[src/rtl/inst_prefetch_buffer_if.sv]
// Block-transfer buses between I-cache, prefetch buffer and slow memory.
// slave: the prefetch buffer's view; master: the I-cache/memory environment.
interface inst_prefetch_buffer_if;
    logic         cache_read;
    logic         cache_write;
    logic [27:0]  cache_addr;
    logic [127:0] cache_wdata;
    logic [127:0] cache_rdata;
    logic         cache_ready;
    logic         mem_read;
    logic         mem_write;
    logic [27:0]  mem_addr;
    logic [127:0] mem_wdata;
    logic [127:0] mem_rdata;
    logic         mem_ready;

    modport slave (
        input  cache_read,
        input  cache_write,
        input  cache_addr,
        input  cache_wdata,
        output cache_rdata,
        output cache_ready,
        output mem_read,
        output mem_write,
        output mem_addr,
        output mem_wdata,
        input  mem_rdata,
        input  mem_ready
    );

    modport master (
        output cache_read,
        output cache_write,
        output cache_addr,
        output cache_wdata,
        input  cache_rdata,
        input  cache_ready,
        input  mem_read,
        input  mem_write,
        input  mem_addr,
        input  mem_wdata,
        output mem_rdata,
        output mem_ready
    );
endinterface

[src/rtl/inst_prefetch_buffer.sv]
// Single-entry next-block instruction prefetcher between I-cache and slow memory.
// Define IPF_PREFETCH_EN to enable the prefetch buffer; otherwise pure pass-through.
module inst_prefetch_buffer (
    input  logic                  clk,
    input  logic                  proc_reset,
    inst_prefetch_buffer_if.slave bus
);

`ifdef IPF_PREFETCH_EN
    typedef enum logic [2:0] {
        IDLE,
        HIT,
        FETCH,
        WRITE,
        PREFETCH
    } state_t;
`else
    typedef enum logic [1:0] {
        IDLE,
        FETCH,
        WRITE
    } state_t;
`endif

    state_t state;
    state_t state_nxt;

    // Set in the cycle after cache_ready; requests are not sampled then.
    logic turn;
    logic rd_req;
    logic wr_req;
    logic rd_go;

    assign wr_req = bus.cache_write & ~turn;
    assign rd_req = bus.cache_read & ~turn;
    assign rd_go  = rd_req & ~wr_req;

`ifdef IPF_PREFETCH_EN
    logic         buf_valid;
    logic [27:0]  buf_addr;
    logic [127:0] buf_data;
    logic [27:0]  pf_addr;
    logic [27:0]  pf_addr_nxt;
    logic         pf_load;
    logic         buf_load;
    logic         buf_inval;
    logic         buf_hit;
    logic         pf_hit;

    assign buf_hit = buf_valid & (buf_addr == bus.cache_addr);
    assign pf_hit  = rd_go & (bus.cache_addr == pf_addr);
`endif

    // State register and one-cycle turnaround flag
    always_ff @(posedge clk or posedge proc_reset) begin
        if (proc_reset) begin
            state <= IDLE;
            turn  <= 1'b0;
        end else begin
            state <= state_nxt;
            turn  <= bus.cache_ready;
        end
    end

`ifdef IPF_PREFETCH_EN
    // Prefetch entry and the address of the next block to prefetch
    always_ff @(posedge clk or posedge proc_reset) begin
        if (proc_reset) begin
            buf_valid <= 1'b0;
            buf_addr  <= '0;
            buf_data  <= '0;
            pf_addr   <= '0;
        end else begin
            if (pf_load) begin
                pf_addr <= pf_addr_nxt;
            end
            if (buf_load) begin
                buf_valid <= 1'b1;
                buf_addr  <= pf_addr;
                buf_data  <= bus.mem_rdata;
            end else if (buf_inval) begin
                buf_valid <= 1'b0;
            end
        end
    end
`endif

    // Next state and all bus outputs; idle outputs are zero
    always_comb begin
        state_nxt       = state;
        bus.cache_ready = 1'b0;
        bus.cache_rdata = '0;
        bus.mem_read    = 1'b0;
        bus.mem_write   = 1'b0;
        bus.mem_addr    = '0;
        bus.mem_wdata   = '0;
`ifdef IPF_PREFETCH_EN
        pf_load     = 1'b0;
        pf_addr_nxt = pf_addr;
        buf_load    = 1'b0;
        buf_inval   = 1'b0;
`endif
        unique case (state)
            IDLE: begin
                unique case (1'b1)
                    wr_req: begin
                        state_nxt = WRITE;
                    end
`ifdef IPF_PREFETCH_EN
                    rd_go && buf_hit: begin
                        state_nxt = HIT;
                    end
                    rd_go && !buf_hit: begin
                        state_nxt = FETCH;
                    end
`else
                    rd_go: begin
                        state_nxt = FETCH;
                    end
`endif
                    default: begin
                        state_nxt = IDLE;
                    end
                endcase
            end
`ifdef IPF_PREFETCH_EN
            HIT: begin
                bus.cache_ready = 1'b1;
                bus.cache_rdata = buf_data;
                pf_load         = 1'b1;
                pf_addr_nxt     = buf_addr + 28'd1;
                state_nxt       = PREFETCH;
            end
`endif
            FETCH: begin
                bus.mem_read = 1'b1;
                bus.mem_addr = bus.cache_addr;
                if (bus.mem_ready) begin
                    bus.cache_ready = 1'b1;
                    bus.cache_rdata = bus.mem_rdata;
`ifdef IPF_PREFETCH_EN
                    pf_load     = 1'b1;
                    pf_addr_nxt = bus.cache_addr + 28'd1;
                    state_nxt   = PREFETCH;
`else
                    state_nxt   = IDLE;
`endif
                end
            end
            WRITE: begin
                bus.mem_write = 1'b1;
                bus.mem_addr  = bus.cache_addr;
                bus.mem_wdata = bus.cache_wdata;
                if (bus.mem_ready) begin
                    bus.cache_ready = 1'b1;
`ifdef IPF_PREFETCH_EN
                    buf_inval = buf_hit;
`endif
                    state_nxt = IDLE;
                end
            end
`ifdef IPF_PREFETCH_EN
            PREFETCH: begin
                bus.mem_read = 1'b1;
                bus.mem_addr = pf_addr;
                if (bus.mem_ready) begin
                    buf_load = 1'b1;
                    if (pf_hit) begin
                        bus.cache_ready = 1'b1;
                        bus.cache_rdata = bus.mem_rdata;
                        pf_load         = 1'b1;
                        pf_addr_nxt     = pf_addr + 28'd1;
                        state_nxt       = PREFETCH;
                    end else begin
                        state_nxt = IDLE;
                    end
                end
            end
`endif
            default: begin
                state_nxt = IDLE;
            end
        endcase
    end

endmodule
[src/flat_wrapper.sv]
// flat-port wrapper written by rule: the top's interface ports become plain ports
module inst_prefetch_buffer_flat 
  (clk, proc_reset, bus_cache_read, bus_cache_write, bus_cache_addr, bus_cache_wdata, bus_cache_rdata, bus_cache_ready, bus_mem_read, bus_mem_write, bus_mem_addr, bus_mem_wdata, bus_mem_rdata, bus_mem_ready);
  inst_prefetch_buffer_if bus_i ();
  input  logic clk;
  input  logic proc_reset;
  input wire logic [$bits(bus_i.cache_read)-1:0] bus_cache_read;
  input wire logic [$bits(bus_i.cache_write)-1:0] bus_cache_write;
  input wire logic [$bits(bus_i.cache_addr)-1:0] bus_cache_addr;
  input wire logic [$bits(bus_i.cache_wdata)-1:0] bus_cache_wdata;
  output wire logic [$bits(bus_i.cache_rdata)-1:0] bus_cache_rdata;
  output wire logic [$bits(bus_i.cache_ready)-1:0] bus_cache_ready;
  output wire logic [$bits(bus_i.mem_read)-1:0] bus_mem_read;
  output wire logic [$bits(bus_i.mem_write)-1:0] bus_mem_write;
  output wire logic [$bits(bus_i.mem_addr)-1:0] bus_mem_addr;
  output wire logic [$bits(bus_i.mem_wdata)-1:0] bus_mem_wdata;
  input wire logic [$bits(bus_i.mem_rdata)-1:0] bus_mem_rdata;
  input wire logic [$bits(bus_i.mem_ready)-1:0] bus_mem_ready;
  assign bus_i.cache_read = bus_cache_read;
  assign bus_i.cache_write = bus_cache_write;
  assign bus_i.cache_addr = bus_cache_addr;
  assign bus_i.cache_wdata = bus_cache_wdata;
  assign bus_cache_rdata = bus_i.cache_rdata;
  assign bus_cache_ready = bus_i.cache_ready;
  assign bus_mem_read = bus_i.mem_read;
  assign bus_mem_write = bus_i.mem_write;
  assign bus_mem_addr = bus_i.mem_addr;
  assign bus_mem_wdata = bus_i.mem_wdata;
  assign bus_i.mem_rdata = bus_mem_rdata;
  assign bus_i.mem_ready = bus_mem_ready;
  inst_prefetch_buffer u_core (.clk(clk), .proc_reset(proc_reset), .bus(bus_i));
endmodule
[config.mk]
export PLATFORM = asap7
export DESIGN_NAME = inst_prefetch_buffer_flat
export DESIGN_NICKNAME = d
export VERILOG_FILES = /design/src/rtl/inst_prefetch_buffer_if.sv /design/src/rtl/inst_prefetch_buffer.sv /design/src/flat_wrapper.sv
export SDC_FILE = /design/constraint.sdc
export NUM_CORES = 1
export LEC_CHECK = 0
export BUFFER_PORTS_ARGS = -buffer_cell BUFx2_ASAP7_75t_R
export CAP_MARGIN = 20
export CORE_AREA = 1 1 18.7 18.9
export CORNER = BC
export CTS_CLUSTER_SIZE = 40
export DETAILED_ROUTE_END_ITERATION = 16
export DIE_AREA = 0 0 19.7 19.9
export GPL_ROUTABILITY_DRIVEN = 0
export SLEW_MARGIN = 20
export SYNTH_ARGS = -nofsm -noshare
export SYNTH_HDL_FRONTEND = slang
export SYNTH_SLANG_ARGS = --single-unit
[constraint.sdc]
# times in ps, capacitances in fF
create_clock -name clk -period 330 [get_ports clk]
set_clock_uncertainty 10 [all_clocks]
set_input_delay 49.5 -clock clk [delete_from_list [all_inputs] [get_ports clk]]
set_output_delay 49.5 -clock clk [all_outputs]
set_load 0.5 [all_outputs]
Word level (Yosys, flattened, before mapping):

Cells that the tools add are included.

* flip-flop bits (word level): 3
* memories: 0
* latch bits: 0
* memory bits (read-only): 0
* bits in writable memories: 0
* output and inout bits: 287
* word-level logic and storage cells: 23
* input bits: 289

* divide/modulo/power cells: 0
* add/sub/neg operators: 0
* reductions and logical operators: 2
* shifts and indexed selects: 0
* eq/ne operators: 3
* bitwise logic cells: 5
* $lt $le $gt $ge: 0
* multipliers: 0
* muxes and demuxes: 11

Operators by type and width (count)
* 128-bit 2-to-1 mux: 3
* 28-bit 2-to-1 mux: 1
* 2-bit case mux with 2 select lines: 2
* 1-bit 2-to-1 mux: 4
* 1-bit bitwise AND: 3
* 2-bit by 1-bit equality test with 1-bit output (second input constant): 1
* 2-bit equality test (second input constant): 1
* 2-bit zero test: 1
* 2-bit 2-to-1 mux: 1
* 2-bit by 1-bit inequality test with 1-bit output (second input constant): 1
* 1-bit NOT: 2
* 2-bit OR reduction: 1

Logic depth before layout (Yosys ltp):

Gate-level depths: netlist of run 1.

* depth in word-level cells: 6
* gate-level depth with buffers: 6
* gate-level depth less buffers: 3

Worst setup path after synthesis of run 1:

OpenSTA, ideal clock, no wires.

* kind: register -> output
* start: register u_core.state[0]
* end: output port bus_cache_rdata[100]
* data required time: 270.5 ps
* stages on the path, launching flop included: 7
* path slack: 137.5 ps
* arrival time: 133.0 ps
* cells stage by stage: DFFASRHQNx1 > BUFx6f > INVx2 > AND3x4 > BUFx12f > BUFx12f > AND2x4

* longest elaborated chain between the ends: 2

RTL lines
* from (decl): line inst_prefetch_buffer.sv:25 `state_t state;`
* from (signal assigned): line inst_prefetch_buffer.sv:60 `state <= state_nxt;`
* 2-bit by 1-bit equality test with 1-bit output: line inst_prefetch_buffer.sv:103 `unique case (state)`
* 128-bit 2-to-1 mux: line inst_prefetch_buffer.sv:103
* to (decl): line flat_wrapper.sv:11 `output wire logic [$bits(bus_i.cache_rdata)-1:0] bus_cache_rdata;`

No other way between the ends.

Final worst setup path of run 1:

* start: register u_core.state[1]
* end: output port bus_cache_rdata[13]

The elaborated chain is that of the path after synthesis.

==> results of run 1 <==
==> metrics by stage <==
stage / utilization, % / total power [mW] / instances
6_report: 25.66 / 0.9744 / 1029
3_3_place_gp: 25.54 / 0.9463 / 1025
2_1_floorplan: - / 0.6043 / 352
5_1_grt: 25.66 / 1.020 / 1029
3_5_place_dp: 25.54 / 0.9484 / 1025
4_1_cts: 25.66 / 0.9833 / 1029
==> how the worst min path moves through the flow <==
stage | endpoint
after detailed placement | u_core.state[1]$_DFFE_PP0P_
final | u_core.state[0]$_DFFE_PP0P_
after CTS | u_core.state[0]$_DFFE_PP0P_
after global routing | u_core.state[0]$_DFFE_PP0P_
after global placement | u_core.state[0]$_DFFE_PP0P_
after floorplan | u_core.state[0]$_DFFE_PP0P_
==> critical path: cells and delay by family, from the launching register on <==
kind | cells | cell delay [ps]
DFF | 1 | 60
buffers and inverters | 2 | 49
and+or+nand+nor | 2 | 66
==> area by class of cell <==
class	count	area [um2]	area share, %
clock buffers	4	0.3791	0.4695
flip-flops and latches	3	1.137	1.408
well taps	132	3.849	4.767
tie cells	3	0.1312	0.1625
inverters	4	0.2041	0.2528
repair buffers	588	43.17	53.47
multi-input cells	295	31.87	39.47
==> kinds of logic after synthesis <==
kind of cell,after synthesis,synth area share [%]
buffers and inverters,51,15.72
AO/OA/AOI/OAI,2,0.5204
AND/OR/NAND/NOR,292,80.33
other,1,0.1115
XOR/XNOR,1,0.4089
flip-flops,3,2.900
==> registers in the layout (all words and copies together) (netlist names) <==
signal,cells
u_core.state,2
u_core.turn,1
==> layout by cell type, fill, tap and decap left out, drive strengths merged <==
| cell | Yosys | routed |
|---|---|---|
| BUF | 47 | 592 |
| NOR2 | 2 | 2 |
| INV | 4 | 4 |
| DFFASRHQN | 3 | 3 |
| AND2 | 159 | 159 |
| TIEHI | 1 | 3 |
| OA21 | 2 | 2 |
| AND3 | 130 | 130 |
| AND4 | 1 | 1 |
| XOR2 | 1 | 1 |
==> per-layer routing <==
metal	vias up	share of wire, %	track usage, %
M1	2222	-	-
M2	2702	34	12.71
M3	688	36	10.58
M4	276	19	5.051
M5	0	11	3.095
M6	0	0	0
M7	-	0	0
==> power breakdown <==
part / leakage (nW) / switching (mW) / internal (mW)
clock: 0.272 / 0.00720 / 0.0253
sequential: 0.328 / 0.00804 / 0.0200
combinational: 61.2 / 0.387 / 0.526
==> run_results.csv, run 1 <==
group,metric,value,unit
yosys,ys_warn_count,1,
timing,grt_setup_unrepaired,"no",
clock_tree,cts_max_level,1,
worst_setup_path,cp_cell_sequence,"AND3x4 -> BUFx3 -> AND2x4 -> BUFx2",
clock_tree,cts_tree,"built",
timing,period_needed,289.2,ps
clock_tree,cts_root_buf,"BUFx4",
worst_setup_path,cp.arrival,230,ps
worst_setup_path,slowest_stage,"DFFASRHQNx1",
routing,dr_wl_m3,825,um
yosys,synth_top_area_share,37.17,%
grt,grt.overflow.total,0,
clock_tree,cts_hold_buf,0,
cells_and_area,finalNetCount,1187,
yosys,syn_area_per_cell,0.1121,um2
yosys,ys_seq_area_share,2.900,%
worst_setup_path,slowest_delay,60,ps
floorplan,start_util,12.46,%
yosys,synth_seq_cells,3,
yosys,synth_common_cells,"AND3x1 (129), AND2x4 (100), AND2x2 (59)",
pwr,p_leak,61.83,nW
worst_setup_path,r2r-start,"u_core.state[0]$_DFFE_PP0P_",
timing,hold-worst-slack,6.764,ps
run_status,status,"finished, final reports clean",
routing,routed_wl,2286,um
routing,vias,5888,
worst_setup_path,critPathLaunch,"u_core.state[1]$_DFFE_PP0P_",
worst_setup_path,rr_endpoint,"u_core.turn$_DFF_PP0_",
timing,hold_viol_final,0,
cells_and_area,diodes,0,
routing,first_pass_iters,3,
timing,slew_violations,0,
timing,tightest_slew,95.72,ps
clock_tree,clk_pin_slew,7,ps
floorplan,core-area,314.7,um2
grt,grt_pass1_wl,3160,um
yosys,yosys-top-cells-area,"AND2x4 (37%), AND3x1 (29%), AND2x2 (13%)",
clock_tree,clkSinkCount,3,
cells_and_area,syn_to_final_growth,105.9,%
worst_setup_path,path_class,"reg -> out",
timing,tns,0,ps
placed_design,port_buffers,575,
grt,grt_start_max_net_pins,54,
cells_and_area,drive_gt1_share,84.39,%
routing,drc,0,
yosys,synth_cell_types,17,
timing,fmax,3458,MHz
worst_setup_path,reg2reg_depth,3,
timing,setup_viol,0,
worst_setup_path,start_kind,"flop",
worst_setup_path,cp_max_fo,29,
routing,routed_via_density,5.722,
routing,wl_m4,439,um
yosys,synth_most_common_cell,"AND3x1",
floorplan,die_x,19.70,um
floorplan,die_height,19.90,um
yosys,ys_async_sr_fraction,100.0,%
pwr,power_density,12070,nW/um2
clock_tree,cts_resized,0,
floorplan,rows,66,
worst_setup_path,crit_path_end_kind,"output port",
floorplan,ios,576,
routing,drt_iter0_drc,38,
yosys,synth_top_area_cell,"AND2x4",
clock_tree,cts_buffers,3,
timing,fin_crit_sh,87.64,%
job,cap_violations,0,
floorplan,dieArea,392.0,um2
cells_and_area,num-fill-cells,1434,
pwr,ir_drop,2.395,mV
worst_setup_path,crit_end,"bus_cache_rdata[13]",
cells_and_area,final_area,80.74,um2
yosys,synthCells,350,
clock_tree,cts.path.max_buffers,2,
grt,grt_pass1_vias,5625,
placed_design,dp_hpwl,2039,um
clock_tree,clock_latency,33,ps
timing,fin_ws,40.79,ps
yosys,synth_area,39.22,um2
routing,ant_nets,0,
clock_tree,postCtsSetupRepairBufs,0,
grt,grt_usage,6.318,%
timing,maxSlewHeadroom,70.09,%
worst_setup_path,r2r_slack,143,ps
routing,avgRoutedWirePerCell,2.222,um
placed_design,pre_cts_ws,78.59,ps
hold_path,hp-class,"in -> async",
routing,drt-m2-wl,774,um
worst_setup_path,crit_required,271,ps
yosys,synth_ff_type,"DFFASRHQNx1",
placed_design,placed_area,80.37,um2
Note: power is estimated with default switching activity, not from simulation.
==> run 2, diff against run 1 <==
--- a/config.mk
+++ b/config.mk
@@ -6,7 +6,6 @@
 export NUM_CORES = 1
 export LEC_CHECK = 0
 export BUFFER_PORTS_ARGS = -buffer_cell BUFx2_ASAP7_75t_R
-export CAP_MARGIN = 20
 export CORE_AREA = 1 1 18.7 18.9
 export CORNER = BC
 export CTS_CLUSTER_SIZE = 40
==> constraint.sdc (replaced) <==
# times in ps, capacitances in fF
create_clock -name clk -period 285 [get_ports clk]
set_clock_uncertainty 10 [all_clocks]
set_input_delay 42.75 -clock clk [delete_from_list [all_inputs] [get_ports clk]]
set_output_delay 42.75 -clock clk [all_outputs]
set_load 0.5 [all_outputs]
==> run 2 against run 1 <==
Net effect: count of clock-buffer cells in the layout stayed put; non-clock buffer count is 3 higher; total power is 16% higher; wire length is 1.5% lower; largest cell class unchanged; die area stayed put; sequential cell count stayed put.
==> run_results.csv, run 2 (same netlist as run 1, synthesis figures left out) <==
group,metric,value,unit
worst_setup_path,path_class,"reg -> out",
worst_setup_path,cp_max_fo,33,
clock_tree,cts.path.max_buffers,2,
routing,routed_via_density,5.676,
floorplan,core-area,314.7,um2
cells_and_area,multiInputGateArea,31.87,um2
cells_and_area,finalNetCount,1190,
floorplan,die_height,19.90,um
cells_and_area,layout.cells.most_common,"BUFx2",
clock_tree,clock_latency,33,ps
clock_tree,cts_tree,"built",
timing,fin_ws,10.44,ps
routing,first_pass_iters,4,
worst_setup_path,reg2reg_depth,2,
timing,slew_violations,0,
worst_setup_path,crit_path_end_kind,"output port",
timing,fin_crit_sh,96.34,%
floorplan,ios,576,
routing,vias,5858,
cells_and_area,seq_area,1.137,um2
placed_design,port_buffers,575,
clock_tree,cts_resized,0,
floorplan,rows,66,
grt,busiest_layer,"M2",
timing,period_needed,274.6,ps
cells_and_area,diodes,0,
clock_tree,clk_pin_slew,7,ps
cells_and_area,final_area,81.12,um2
timing,maxSlewHeadroom,50.99,%
timing,hold_viol_final,0,
pwr,p_leak,62.26,nW
grt,grt.overflow.total,0,
placed_design,dp.cells,1028,
routing,drt_iter0_drc,73,
hold_path,hp-class,"in -> async",
worst_setup_path,start_kind,"flop",
worst_setup_path,slowest_delay,60,ps
timing,setup_viol,0,
pwr,ir_drop,5.073,mV
clock_tree,cts_buffers,3,
timing,grt_setup_unrepaired,"no",
grt,use_m3,10.25,%
grt,grt_usage,6.180,%
placed_design,pre_cts_ws,45.74,ps
worst_setup_path,r2r-start,"u_core.state[1]$_DFFE_PP0P_",
worst_setup_path,rr_endpoint,"u_core.turn$_DFF_PP0_",
timing,tns,0,ps
cells_and_area,registers.top_by_ff_count,"u_core.state",
clock_tree,postCtsSetupRepairBufs,0,
routing,avgRoutedWirePerCell,2.181,um
worst_setup_path,slowest_stage,"DFFASRHQNx1",
clock_tree,cts_root_buf,"BUFx4",
worst_setup_path,r2r_slack,116,ps
clock_tree,cts_max_level,1,
clock_tree,cts_hold_buf,0,
clock_tree,clkSinkCount,3,
placed_design,dp_hpwl,2016,um
routing,drc,0,
run_status,status,"finished, final reports clean",
cells_and_area,layout_common_cells,"BUFx2 (576), AND3x1 (129), AND2x4 (100)",
grt,grt_start_max_net_pins,76,
cells_and_area,syn_to_final_growth,106.8,%
pwr,power_density,13980,nW/um2
worst_setup_path,crit_required,232,ps
floorplan,die_x,19.70,um
timing,hold-worst-slack,0.3677,ps
routing,ant_nets,0,
grt,grt_pass1_vias,5586,
cells_and_area,final_cell_count_no_fill,1032,
placed_design,placed_area,80.74,um2
routing,routed_wl,2251,um
grt,grt_pass1_wl,3087,um
cells_and_area,drive_gt1_share,84.44,%
floorplan,start_util,12.46,%
job,cap_violations,0,
timing,fmax,3642,MHz
cells_and_area,largest_reg_flops,2,
worst_setup_path,cp.arrival,222,ps
timing,tightest_slew,156.8,ps
worst_setup_path,cp_cell_sequence,"INVx2 -> BUFx3 -> AND3x1 -> BUFx2",
grt,grt.m4_usage,4.442,%
cells_and_area,num-fill-cells,1397,
grt,grtUsagem2,12.91,%
floorplan,dieArea,392.0,um2
cells_and_area,largestRegisters,"u_core.state: 2 flops, u_core.turn: 1 flops",
[run 2: how the worst max path moves through the flow]
| stage | startpoint | to | slack (ps) | cells after the start |
|---|---|---|---|---|
| floorplan | u_core.state[0]$_DFFE_PP0P_ | bus_cache_rdata[100] | 99 | 6 |
| global placement | u_core.state[1]$_DFFE_PP0P_ | bus_mem_wdata[122] | 49 | 4 |
| detailed placement | u_core.state[1]$_DFFE_PP0P_ | bus_mem_wdata[122] | 46 | 4 |
| CTS | u_core.state[1]$_DFFE_PP0P_ | bus_mem_wdata[122] | 11 | 4 |
| global route | u_core.state[1]$_DFFE_PP0P_ | bus_mem_wdata[122] | 2 | 4 |
| finish | u_core.state[1]$_DFFE_PP0P_ | bus_mem_wdata[34] | 10 | 4 |
[run 2: report_power, final]
part	switching, mW	total, mW	leakage, nW	internal (mW)
Clock	0.00824	0.0376	0.272	0.0293
Combinational	0.445	1.06	61.7	0.617
Sequential	0.0114	0.0345	0.328	0.0231
Total	0.465	1.13	62.3	0.669
[run 2: routing by layer]
metal  up-vias  wire length, um
M2        2657              755
M6           0                0
M5           0              261
M7           -                0
M3         691              804
M1        2228                -
M4         282              430
[run 2: metrics by stage]
step / utilization, % / total power [mW]
2_1_floorplan: - / 0.6997
3_3_place_gp: 25.66 / 1.100
3_5_place_dp: 25.66 / 1.100
4_1_cts: 25.78 / 1.142
5_1_grt: 25.78 / 1.185
6_report: 25.78 / 1.134
[run 2: final cells by class]
cell class | instances | area share (%)
Timing Repair Buffer | 591 | 53.68
Multi-Input combinational cell | 295 | 39.29
Tap cell | 132 | 4.745
Sequential cell | 3 | 1.402
Clock buffer | 4 | 0.4673
Inverter | 4 | 0.2516
Tie cell | 3 | 0.1618
[run 2: critical path, delay by kind of cell (launching register included)]
| family | cells | cell delay (ps) |
|---|---|---|
| DFF | 1 | 60 |
| buffers and inverters | 3 | 84 |
| and+or+nand+nor | 1 | 25 |
